===== src/rtl/weight_loader.sv =====
// Spreads a row-major weight stream round-robin over SYS_COLS column FIFOs; 1-cycle accept-to-write latency.
// Stalls the whole stream while the current column's FIFO is full; abort/rst return to IDLE.
module weight_loader #(
  parameter int SYS_COLS   = 4,
  parameter int W_BITWIDTH = 8,
  parameter int W_ROWS     = 4
) (
  input  logic                           i_clk,
  input  logic                           i_rst,
  input  logic                           i_start,
  input  logic                           i_abort,
  input  logic                           i_in_valid,
  output logic                           o_in_ready,
  input  logic [W_BITWIDTH-1:0]          i_in_data,
  input  logic [SYS_COLS-1:0]            i_fifo_full,
  output logic [SYS_COLS-1:0]            o_fifo_wr_en,
  output logic [SYS_COLS*W_BITWIDTH-1:0] o_fifo_din,
  output logic                           o_busy,
  output logic                           o_done
);

  localparam int CW = $clog2(SYS_COLS);
  localparam int RW = (W_ROWS > 1) ? $clog2(W_ROWS) : 1;

  typedef enum logic [1:0] {S_IDLE, S_LOAD, S_DONE} state_t;

  state_t                         r_state;
  state_t                         w_next;
  logic [CW-1:0]                  r_col;
  logic [RW-1:0]                  r_row;
  logic [SYS_COLS-1:0]            r_wr_en;
  logic [SYS_COLS*W_BITWIDTH-1:0] r_din;
  logic                           w_ready;
  logic                           w_accept;
  logic                           w_last_col;
  logic                           w_last_row;

  assign w_last_col = (r_col == CW'(SYS_COLS - 1));
  assign w_last_row = (r_row == RW'(W_ROWS - 1));
  assign w_accept   = w_ready && i_in_valid;

  always_comb begin
    w_next   = r_state;
    w_ready  = 1'b0;
    o_busy   = 1'b0;
    o_done   = 1'b0;
    case (r_state)
      S_IDLE: begin
        if (i_start) w_next = S_LOAD;
      end
      S_LOAD: begin
        o_busy  = 1'b1;
        w_ready = !i_abort && !i_fifo_full[r_col];
        if (i_abort) w_next = S_IDLE;
        else if (w_ready && i_in_valid && w_last_col && w_last_row) w_next = S_DONE;
      end
      S_DONE: begin
        o_busy = 1'b1;
        // abort landing on the final cycle suppresses the completion pulse
        o_done = !i_abort;
        w_next = S_IDLE;
      end
      default: w_next = S_IDLE;
    endcase
  end

  assign o_in_ready   = w_ready;
  assign o_fifo_wr_en = r_wr_en;
  assign o_fifo_din   = r_din;

  always_ff @(posedge i_clk) begin
    if (i_rst) begin
      r_state <= S_IDLE;
      r_col   <= '0;
      r_row   <= '0;
      r_wr_en <= '0;
      r_din   <= '0;
    end else begin
      r_state <= w_next;
      r_wr_en <= '0;
      if (r_state == S_IDLE && i_start) begin
        r_col <= '0;
        r_row <= '0;
      end
      if (w_accept) begin
        r_wr_en <= SYS_COLS'(1) << r_col;
        r_din[r_col*W_BITWIDTH +: W_BITWIDTH] <= i_in_data;
        if (w_last_col) begin
          r_col <= '0;
          r_row <= r_row + RW'(1);
        end else begin
          r_col <= r_col + CW'(1);
        end
      end
    end
  end

endmodule


===== config.mk =====
export PLATFORM = ihp-sg13g2
export DESIGN_NAME = weight_loader
export DESIGN_NICKNAME = d
export VERILOG_FILES = /design/src/rtl/weight_loader.sv
export SDC_FILE = /design/constraint.sdc
export NUM_CORES = 1
export LEC_CHECK = 0
export BUFFER_PORTS_ARGS = -buffer_cell sg13g2_buf_2
export CORE_MARGIN = 20
export CORE_UTILIZATION = 48
export DETAILED_ROUTE_END_ITERATION = 8
export GPL_TIMING_DRIVEN = 1
export PLACE_DENSITY_LB_ADDON = 0.2
export SLEW_MARGIN = 30
export SYNTH_ARGS = -nofsm -noshare
export SYNTH_HDL_FRONTEND = slang
export SYNTH_SLANG_ARGS = --single-unit

===== constraint.sdc =====
create_clock -name i_clk -period 1.2 [get_ports i_clk]
set_input_delay 0.12 -clock i_clk [delete_from_list [all_inputs] [get_ports i_clk]]
set_output_delay 0.12 -clock i_clk [all_outputs]
set_load 0.005 [all_outputs]

==> impl_metrics.json, run 1 <==
{
  "clockBufferDepth": 2,
  "num_tap_cells": 0,
  "ir_worst_vdd_uv": 4070,
  "clock-root-buffer": "buf_4",
  "whs_endpoint": "r_state[1]",
  "core_area_mm2": 0.00711,
  "drv_cap": 0,
  "route.detailed.drc": 0,
  "syn_avg_cell_area_um2": 17.2,
  "port_buffers": 55,
  "dp_slack_ps": 40.8,
  "die_area_mm2": 0.0159,
  "crit_required_ps": 1080,
  "r2r_end": "o_fifo_din[11]",
  "worstPathArrival_ps": 1000,
  "die_w_um": 126,
  "setup_viol": 0,
  "hold_viol_final": 0,
  "num_rows": 22,
  "worstPathMaxFanout": 7,
  "dr.pass1.iters": 4,
  "min-delay-path-class": "in -> reg",
  "antenna_found_initial": 0,
  "drt_iter0_drc": 79,
  "pin_count": 56,
  "drv_fanout": 0,
  "grt_max_degree": 9,
  "rsz0062_at_grt": "false",
  "synth_area_mm2": 0.00355,
  "fin_skew_ps": 3.42,
  "tightestPinTransition_ps": 204,
  "finalWorstSetupSlack_ps": 76.3,
  "muxShareOfSynthArea_pct": 1.64,
  "start_util_pct": 49.9,
  "finalCritPeriodShare_pct": 93.6,
  "ys_warn_count": 1,
  "final_layout_size_suffix_gt1_share_pct": 24.9,
  "grt_remaining_overflow": 0,
  "min_from": "i_abort",
  "fillers": 389,
  "synth_comb_area_leader": "simple AND/OR/NAND/NOR gates",
  "final.min_clock_period_ps": 1120,
  "dp_hpwl_um": 5770,
  "relSlewSlack_pct": 91.9,
  "wl_um": 7460,
  "globalplace.congestion": 0.503,
  "grt_pass1_wl_um": 11300,
  "r2r_slack_ps": 80,
  "cp-end-kind": "primary output",
  "routed_via_density": 5.28,
  "synth_compound_area_share_pct": 10.6,
  "dr_total_vias": 1694,
  "design_area_mm2": 0.00453,
  "final_max_slew_viol_count": 0,
  "nets": 334,
  "grt_pass1_vias": 1738,
  "r2r-start": "r_col[1]",
  "power_density_mw_per_mm2": 577,
  "diodes": 0,
  "cts_tree": "done",
  "reg2reg_depth": 6,
  "final_antenna_net_count": 0,
  "tns_ps": 0,
  "status": "finished, final reports clean",
  "clock_latency_ps": 230,
  "synthSimpleGateAreaFrac_pct": 25.9,
  "p_leak_nw": 175,
  "dpl_cell_area_mm2": 0.00434,
  "hold_depth": 2,
  "htreeDepth": 3,
  "finalPower_w": 0.00261,
  "area_growth_pct": 27.8,
  "wl_per_cell_um": 23.2,
  "synth_flop_cell": "dfrbpq_1",
  "ys_ff_latch": 42,
  "synth_cell_types": 29,
  "critPathLaunchType": "flip-flop",
  "yosysSeqAreaShare_pct": 58.0,
  "syn_inst": 206,
  "cts_buffers": 9,
  "grt_use_total_pct": 6.64,
  "clkTransAtPathRegs_ps": 40,
  "synthXorXnorAreaFrac_pct": 0,
  "criticalPathCategory": "reg -> out",
  "die_y_um": 126,
  "cts.sinks": 42,
  "timing.fmax_mhz": 890
}
## area by class of cell
type | count | area [µm²] | area share [%]
timing repair buffer | 70 | 622 | 13.7
sequential | 42 | 2060 | 45.5
clock inverter | 6 | 32.7 | 0.721
tie | 42 | 305 | 6.73
multi-input combinational | 148 | 1360 | 30.0
clock buffer | 9 | 131 | 2.88
inverter | 4 | 21.8 | 0.481
## cells in the final DEF (no fill, tap or decap), types with 2 or more instances in the layout
cell type  synthesis  final
nor3_1             4      4
mux2_2             2      2
nand2b_1           4      3
nor4_1             2      2
nor2_1             3      3
and2_1             2      2
nor2b_1            2      2
buf_1              8     10
or4_1              5      5
a21oi_1           36     36
inv_1              4     10
or2_1              4      4
buf_2              1     59
o21ai_1            3      3
nand4_1            2      2
nor4_2             4      4
tiehi              1     42
buf_4              1     10
dfrbpq_1          42     41
nand2_1           67     67
nand2b_2           1      2
## registers in the layout (all words and copies together) (netlist names)
register	count
o_fifo_wr_en	4
r_state	2
o_fifo_din	32
r_row	2
r_col	2
## synth_stat cells, drive strengths merged, types with 2 or more instances
cell type	number	area (µm²)
nand2b	5	50.8
inv	4	21.8
mux2	3	58.1
and2	2	18.1
a21oi	36	327
nor2b	2	18.1
nor2	3	21.8
dfrbpq	42	2060
nand2	67	486
nor4	6	109
or2	5	47.2
o21ai	3	27.2
buf	11	105
or4	5	72.6
nand4	2	21.8
nor3	4	36.3
## worst max-delay path: stages (launching register included)
cell      delay (ps)
dfrbpq_2         230
mux2_2           220
or2_2            160
a21oi_1           80
buf_2             90
## metrics by stage
stage / hold slack [ps] / utilization (%) / std cells
after detailed placement: 289 / 61.0 / 303
after global routing: 56.0 / 63.8 / 321
final: 76.0 / 63.8 / 321
after global placement: 286 / 61.0 / 303
after CTS: 65.2 / 63.4 / 318
after floorplan: 181 / - / 247
## metal layers
layer / global-route usage (%) / wire length (µm) / share of wire, %
Metal5: 0 / 0 / 0
Metal4: 0 / 132 / 1.8
Metal3: 10.1 / 3210 / 43
Metal2: 17.4 / 4110 / 55
## what timing repair did
action	CTS	global route
setup buffers	0	3
hold buffers	0	0
endpoints found under the setup margin	1	8
hold endpoints to repair	0	0
resized for setup	1	2
## report_power, final
| part | total (W) | switching (W) | internal, W |
|---|---|---|---|
| Clock | 0.000606 | 0.000315 | 0.000290 |
| Sequential | 0.00190 | 0.00000299 | 0.00190 |
| Combinational | 0.000108 | 0.0000732 | 0.0000349 |
## worst max-delay path by stage
stage,startpoint,end,slack (ps),cells after the start
after CTS,r_col[1],o_in_ready,50,4
final,r_col[1],o_in_ready,80,4
after floorplan,r_col[1],r_row[1],110,5
after global placement,r_col[1],o_fifo_din[31],70,5
after detailed placement,r_col[1],o_fifo_din[26],40,5
after global routing,r_state[0],o_fifo_din[31],4,6
## cells by family (layout without fill, tap and decap cells)
logic type	count (synthesis)	after routing
DFF	42	42
other	1	42
buffers and inverters	15	89
AOI/OAI and AO/OA	41	41
muxes	3	3
and+or+nand+nor	104	104
Note: power is estimated with default switching activity, not from simulation.
==> run 2: changes to the inputs <==
- BUFFER_PORTS_ARGS: -buffer_cell sg13g2_buf_2 -> -buffer_cell sg13g2_buf_4
==> run 2 against run 1 <==
Effect of this change: wire length fell by 3.4%; clock-buffer cell count did not move; clock power fell by 0.7%; sequential power barely moved; register-to-register slack barely moved; critical path type unchanged; largest power group unchanged.
==> impl_metrics.json, run 2 (synthesis gave the netlist of run 1 again) <==
{
  "p_clk_share_pct": 22.9,
  "tns_ps": 0,
  "die_w_um": 126,
  "status": "finished, final reports clean",
  "ff_latch_area_mm2": 0.00206,
  "fin_skew_ps": 4.68,
  "cts.hold.buffers_added": 0,
  "r2r_end": "o_fifo_din[12]",
  "reg2reg_depth": 5,
  "setup_viol": 0,
  "grt_pass1_vias": 1760,
  "clock_latency_ps": 220,
  "relSlewSlack_pct": 91.5,
  "rsz0062_at_grt": "false",
  "grt_max_degree": 9,
  "p_comb_share_pct": 4.6,
  "num_tap_cells": 0,
  "clock-root-buffer": "buf_4",
  "whs_endpoint": "r_state[1]",
  "tightestPinTransition_ps": 212,
  "pin_count": 56,
  "switchingPower_w": 0.000386,
  "grt_use_total_pct": 6.43,
  "largest_reg_flops": 32,
  "core_area_mm2": 0.00711,
  "final_max_slew_viol_count": 0,
  "r2r_slack_ps": 90,
  "antenna_found_initial": 0,
  "cp-end-kind": "primary output",
  "switching_share_pct": 14.7,
  "hold_viol_final": 0,
  "criticalPathCategory": "reg -> out",
  "critPathLaunchType": "flip-flop",
  "final_common_cell": "nand2_1",
  "multi_input_area_mm2": 0.00136,
  "drv_fanout": 0,
  "intPower_w": 0.00224,
  "die_y_um": 126,
  "clkTransAtPathRegs_ps": 40,
  "start_util_pct": 49.9,
  "final.min_clock_period_ps": 1130,
  "area_growth_pct": 36.6,
  "nets": 335,
  "final_layout_size_suffix_gt1_share_pct": 24.8,
  "finalCritPeriodShare_pct": 94.4,
  "min-delay-path-class": "in -> reg",
  "grt_pass1_wl_um": 11300,
  "globalplace.congestion": 0.493,
  "r2r-start": "r_col[1]",
  "holdWs_ps": 63.3,
  "cts.sinks": 42,
  "dr_total_vias": 1673,
  "drv_cap": 0,
  "cts_tree": "done",
  "clockBufferDepth": 2,
  "die_area_mm2": 0.0159,
  "wl_per_cell_um": 22.4,
  "crit_required_ps": 1080,
  "fillers": 370,
  "final_antenna_net_count": 0,
  "metal2_length_um": 4010,
  "worstPathArrival_ps": 1010,
  "dpl_cell_area_mm2": 0.00465,
  "design_area_mm2": 0.00484,
  "worstPathMaxFanout": 8,
  "power_density_mw_per_mm2": 542,
  "p_leak_nw": 165,
  "dp_hpwl_um": 5850,
  "cts_buffers": 9,
  "htreeDepth": 3,
  "finalPower_w": 0.00262,
  "timing.fmax_mhz": 883,
  "routed_via_density": 5.20,
  "port_buffers": 55,
  "wl_um": 7200,
  "dr_wl_metal3_um": 3110,
  "drt_iter0_drc": 66,
  "route.metal4.wl_um": 79,
  "min_from": "i_abort",
  "final_cell_mix": "nand2_1 (67), buf_4 (66), tiehi (42)",
  "power.share.sequential_pct": 72.4,
  "hold_depth": 2,
  "ir_worst_vdd_uv": 6900,
  "route.detailed.drc": 0,
  "dr.pass1.iters": 4,
  "grt_remaining_overflow": 0,
  "diodes": 0,
  "num_rows": 22
}
[run 2: cell types whose count changed in the layout (fill, tap and decap cells not counted), sizes merged]
cell / before / now
buf: 79 / 80
[run 2: how the worst max path moves through the flow]
stage                   from  slack (ps)             end
floorplan           r_col[1]         110        r_row[1]
global placement    r_col[1]          60  o_fifo_din[31]
detailed placement  r_col[1]          40  o_fifo_din[27]
CTS                 r_col[1]          40      o_in_ready
global route        r_col[1]           2      o_in_ready
finish              r_col[1]          70      o_in_ready
[run 2: layout make-up]
class / count / share of cell area, %
Clock buffer: 9 / 2.70
Clock inverter: 6 / 0.674
Inverter: 4 / 0.450
Multi-Input combinational cell: 148 / 28.1
Sequential cell: 42 / 42.5
Tie cell: 42 / 6.29
Timing Repair Buffer: 71 / 19.3
[run 2: metal layers]
| layer | global-route usage (%) | up-vias | share of wire (%) |
|---|---|---|---|
| Metal2 | 16.8 | 741 | 56 |
| Metal5 | 0 | - | 0 |
| Metal3 | 9.82 | 17 | 43 |
| Metal1 | - | 915 | - |
| Metal4 | 0 | 0 | 1.1 |
[run 2: power by group through the flow]
stage / combinational [W] / sequential [W] / clock (W)
final: 0.000122 / 0.00190 / 0.000602
after global routing: 0.000135 / 0.00190 / 0.000667
after CTS: 0.000118 / 0.00190 / 0.000619
after detailed placement: 0.000118 / 0.00192 / 0
after global placement: 0.000118 / 0.00192 / 0
after floorplan: 0.0000545 / 0.00192 / 0
[run 2: timing repair]
action / in CTS / in global routing
pin swaps: 0 / 1
gates cloned: 0 / 0
hold endpoints to repair: 0 / 0
endpoints found under the setup margin: 1 / 8
gates resized for setup: 1 / 2
setup buffers: 0 / 2
[run 2: critical path: stages, from the launching register on]
cell and delay, ps:
dfrbpq_2 230, mux2_2 210, or2_2 160, a21oi_1 90, buf_4 100
[run 2: through the flow]
stage,util (%),cells,setup WS (ps)
after floorplan,-,247,107
after global placement,65.5,305,57.1
after detailed placement,65.5,305,40.3
after CTS,67.8,320,40.2
after global routing,68.2,322,1.70
final,68.2,322,66.9
==> run 3: changes to the inputs <==
- CELL_PAD_IN_SITES_DETAIL_PLACEMENT: unset -> 0
- CELL_PAD_IN_SITES_GLOBAL_PLACEMENT: unset -> 1
- CORE_UTILIZATION: 48 -> 37
==> run 3 against run 2 <==
Effect of this change: final cell count rose by 1.6%; first-iteration DRC count did not move; sequential share of layout area fell by 0.53 points; core utilization fell by 15 points; sequential power barely moved; combinational power rose by 4%; clock-buffer cell count did not move; critical path type is now reg -> reg; largest power group unchanged.
==> impl_metrics.json, run 3 (synthesis gave the netlist of run 1 again) <==
{
  "status": "finished, final reports clean",
  "ff_latch_area_mm2": 0.00206,
  "dpl_cell_area_mm2": 0.00466,
  "criticalPathCategory": "reg -> reg",
  "dp_hpwl_um": 5910,
  "wl_per_cell_um": 23.2,
  "relSlewSlack_pct": 92.0,
  "timing.fmax_mhz": 885,
  "p_clk_share_pct": 23.5,
  "routed_via_density": 5.18,
  "start_util_pct": 38.5,
  "nets": 340,
  "worstPathArrival_ps": 1230,
  "final_cell_mix": "buf_4 (69), nand2_1 (67), tiehi (42)",
  "hold_viol_final": 0,
  "die_area_mm2": 0.0190,
  "dr_total_vias": 1693,
  "p_comb_share_pct": 4.8,
  "drv_fanout": 0,
  "cts_buffers": 9,
  "die_y_um": 138,
  "drv_cap": 0,
  "reg2reg_depth": 6,
  "route.metal4.wl_um": 42,
  "finalPower_w": 0.00265,
  "switching_share_pct": 15.4,
  "cts_tree": "done",
  "dp.cells": 304,
  "design_area_mm2": 0.00490,
  "cts.sinks": 42,
  "grt_use_total_pct": 5.63,
  "r2r_end": "o_fifo_din[7]",
  "power_density_mw_per_mm2": 540,
  "crit_required_ps": 1300,
  "tightestPinTransition_ps": 200,
  "grt_max_degree": 9,
  "power.share.sequential_pct": 71.7,
  "final_max_slew_viol_count": 0,
  "clock-root-buffer": "buf_4",
  "diodes": 0,
  "globalplace.congestion": 0.517,
  "pin_count": 56,
  "metal2_length_um": 4160,
  "switchingPower_w": 0.000407,
  "worstPathMaxFanout": 8,
  "antenna_found_initial": 0,
  "multi_input_area_mm2": 0.00136,
  "route.detailed.drc": 0,
  "intPower_w": 0.00224,
  "fin_skew_ps": 5.46,
  "hold_depth": 2,
  "drt_iter0_drc": 66,
  "htreeDepth": 3,
  "largest_reg_flops": 32,
  "r2r_slack_ps": 70,
  "port_buffers": 55,
  "grt_pass1_vias": 1768,
  "core_area_mm2": 0.00921,
  "wl_um": 7600,
  "min-delay-path-class": "in -> reg",
  "tns_ps": 0,
  "holdWs_ps": 58.8,
  "stdcell_count": 327,
  "min_from": "i_abort",
  "num_tap_cells": 0,
  "clockBufferDepth": 2,
  "final.min_clock_period_ps": 1130,
  "p_leak_nw": 293,
  "r2r-start": "r_col[1]",
  "cp-end-kind": "flip-flop",
  "dr.pass1.iters": 4,
  "critPathLaunchType": "flip-flop",
  "final_antenna_net_count": 0,
  "setup_viol": 0,
  "grt_remaining_overflow": 0,
  "finalCritPeriodShare_pct": 94.1,
  "final_layout_size_suffix_gt1_share_pct": 25.4,
  "die_w_um": 138,
  "final_common_cell": "buf_4",
  "clkTransAtPathRegs_ps": 50,
  "num_rows": 25,
  "dr_wl_metal3_um": 3400,
  "grt_pass1_wl_um": 11800,
  "cts.hold.buffers_added": 0,
  "area_growth_pct": 38.3,
  "ir_worst_vdd_uv": 6570,
  "clock_latency_ps": 220,
  "whs_endpoint": "r_state[1]",
  "fillers": 541
}
==> run 3: cell types whose count changed in the layout (fill, tap and decap cells not counted), sizes merged <==
cell / change
buf: +5
==> run 3: worst max-delay path by stage <==
stage	start	to	slack, ps
after floorplan	r_col[1]	r_row[1]	110
after global placement	r_col[1]	o_fifo_din[30]	90
after detailed placement	r_col[1]	o_fifo_din[27]	40
after CTS	r_col[0]	o_in_ready	7
after global routing	r_col[1]	o_fifo_din[7]	-6
final	r_col[1]	o_fifo_din[7]	70
==> run 3: metrics by stage <==
stage                     utilization [%]  setup slack, ps
after floorplan                         -              107
after global placement               50.6             86.6
after detailed placement             50.6             42.3
after CTS                            52.7             6.54
after global routing                 53.3            -6.20
final                                53.3             70.7
==> run 3: area by class of cell <==
| class | instances | area share (%) |
|---|---|---|
| clock inverter | 6 | 0.666 |
| tie | 42 | 6.22 |
| multi-input combinational | 148 | 27.8 |
| sequential | 42 | 42.0 |
| inverter | 4 | 0.444 |
| clock buffer | 9 | 2.66 |
| timing repair buffer | 76 | 20.2 |
==> run 3: per-layer routing <==
layer	up-vias	GRT usage (%)	share of wire, %
Metal5	-	0	0
Metal4	0	0	0.55
Metal3	9	8.76	45
Metal2	763	14.5	55
Metal1	921	-	-
==> run 3: critical path, cell delays in order, from the launching register on <==
cell      delay, ps
dfrbpq_2        210
buf_1            80
buf_1           100
nand2b_2        170
or4_1           310
nand2_1          80
a21oi_1          70
==> run 3: power groups by stage <==
stage	sequential [W]	clock (W)	combinational (W)
floorplan	0.00192	0	0.0000545
global placement	0.00192	0	0.000120
detailed placement	0.00192	0	0.000120
CTS	0.00190	0.000646	0.000123
global route	0.00190	0.000691	0.000142
finish	0.00190	0.000621	0.000127
==> run 3: what timing repair did <==
item / in CTS / in global routing
pin swaps: 0 / 1
setup endpoints to repair: 1 / 20
setup buffers: 3 / 5
resized for setup: 1 / 3
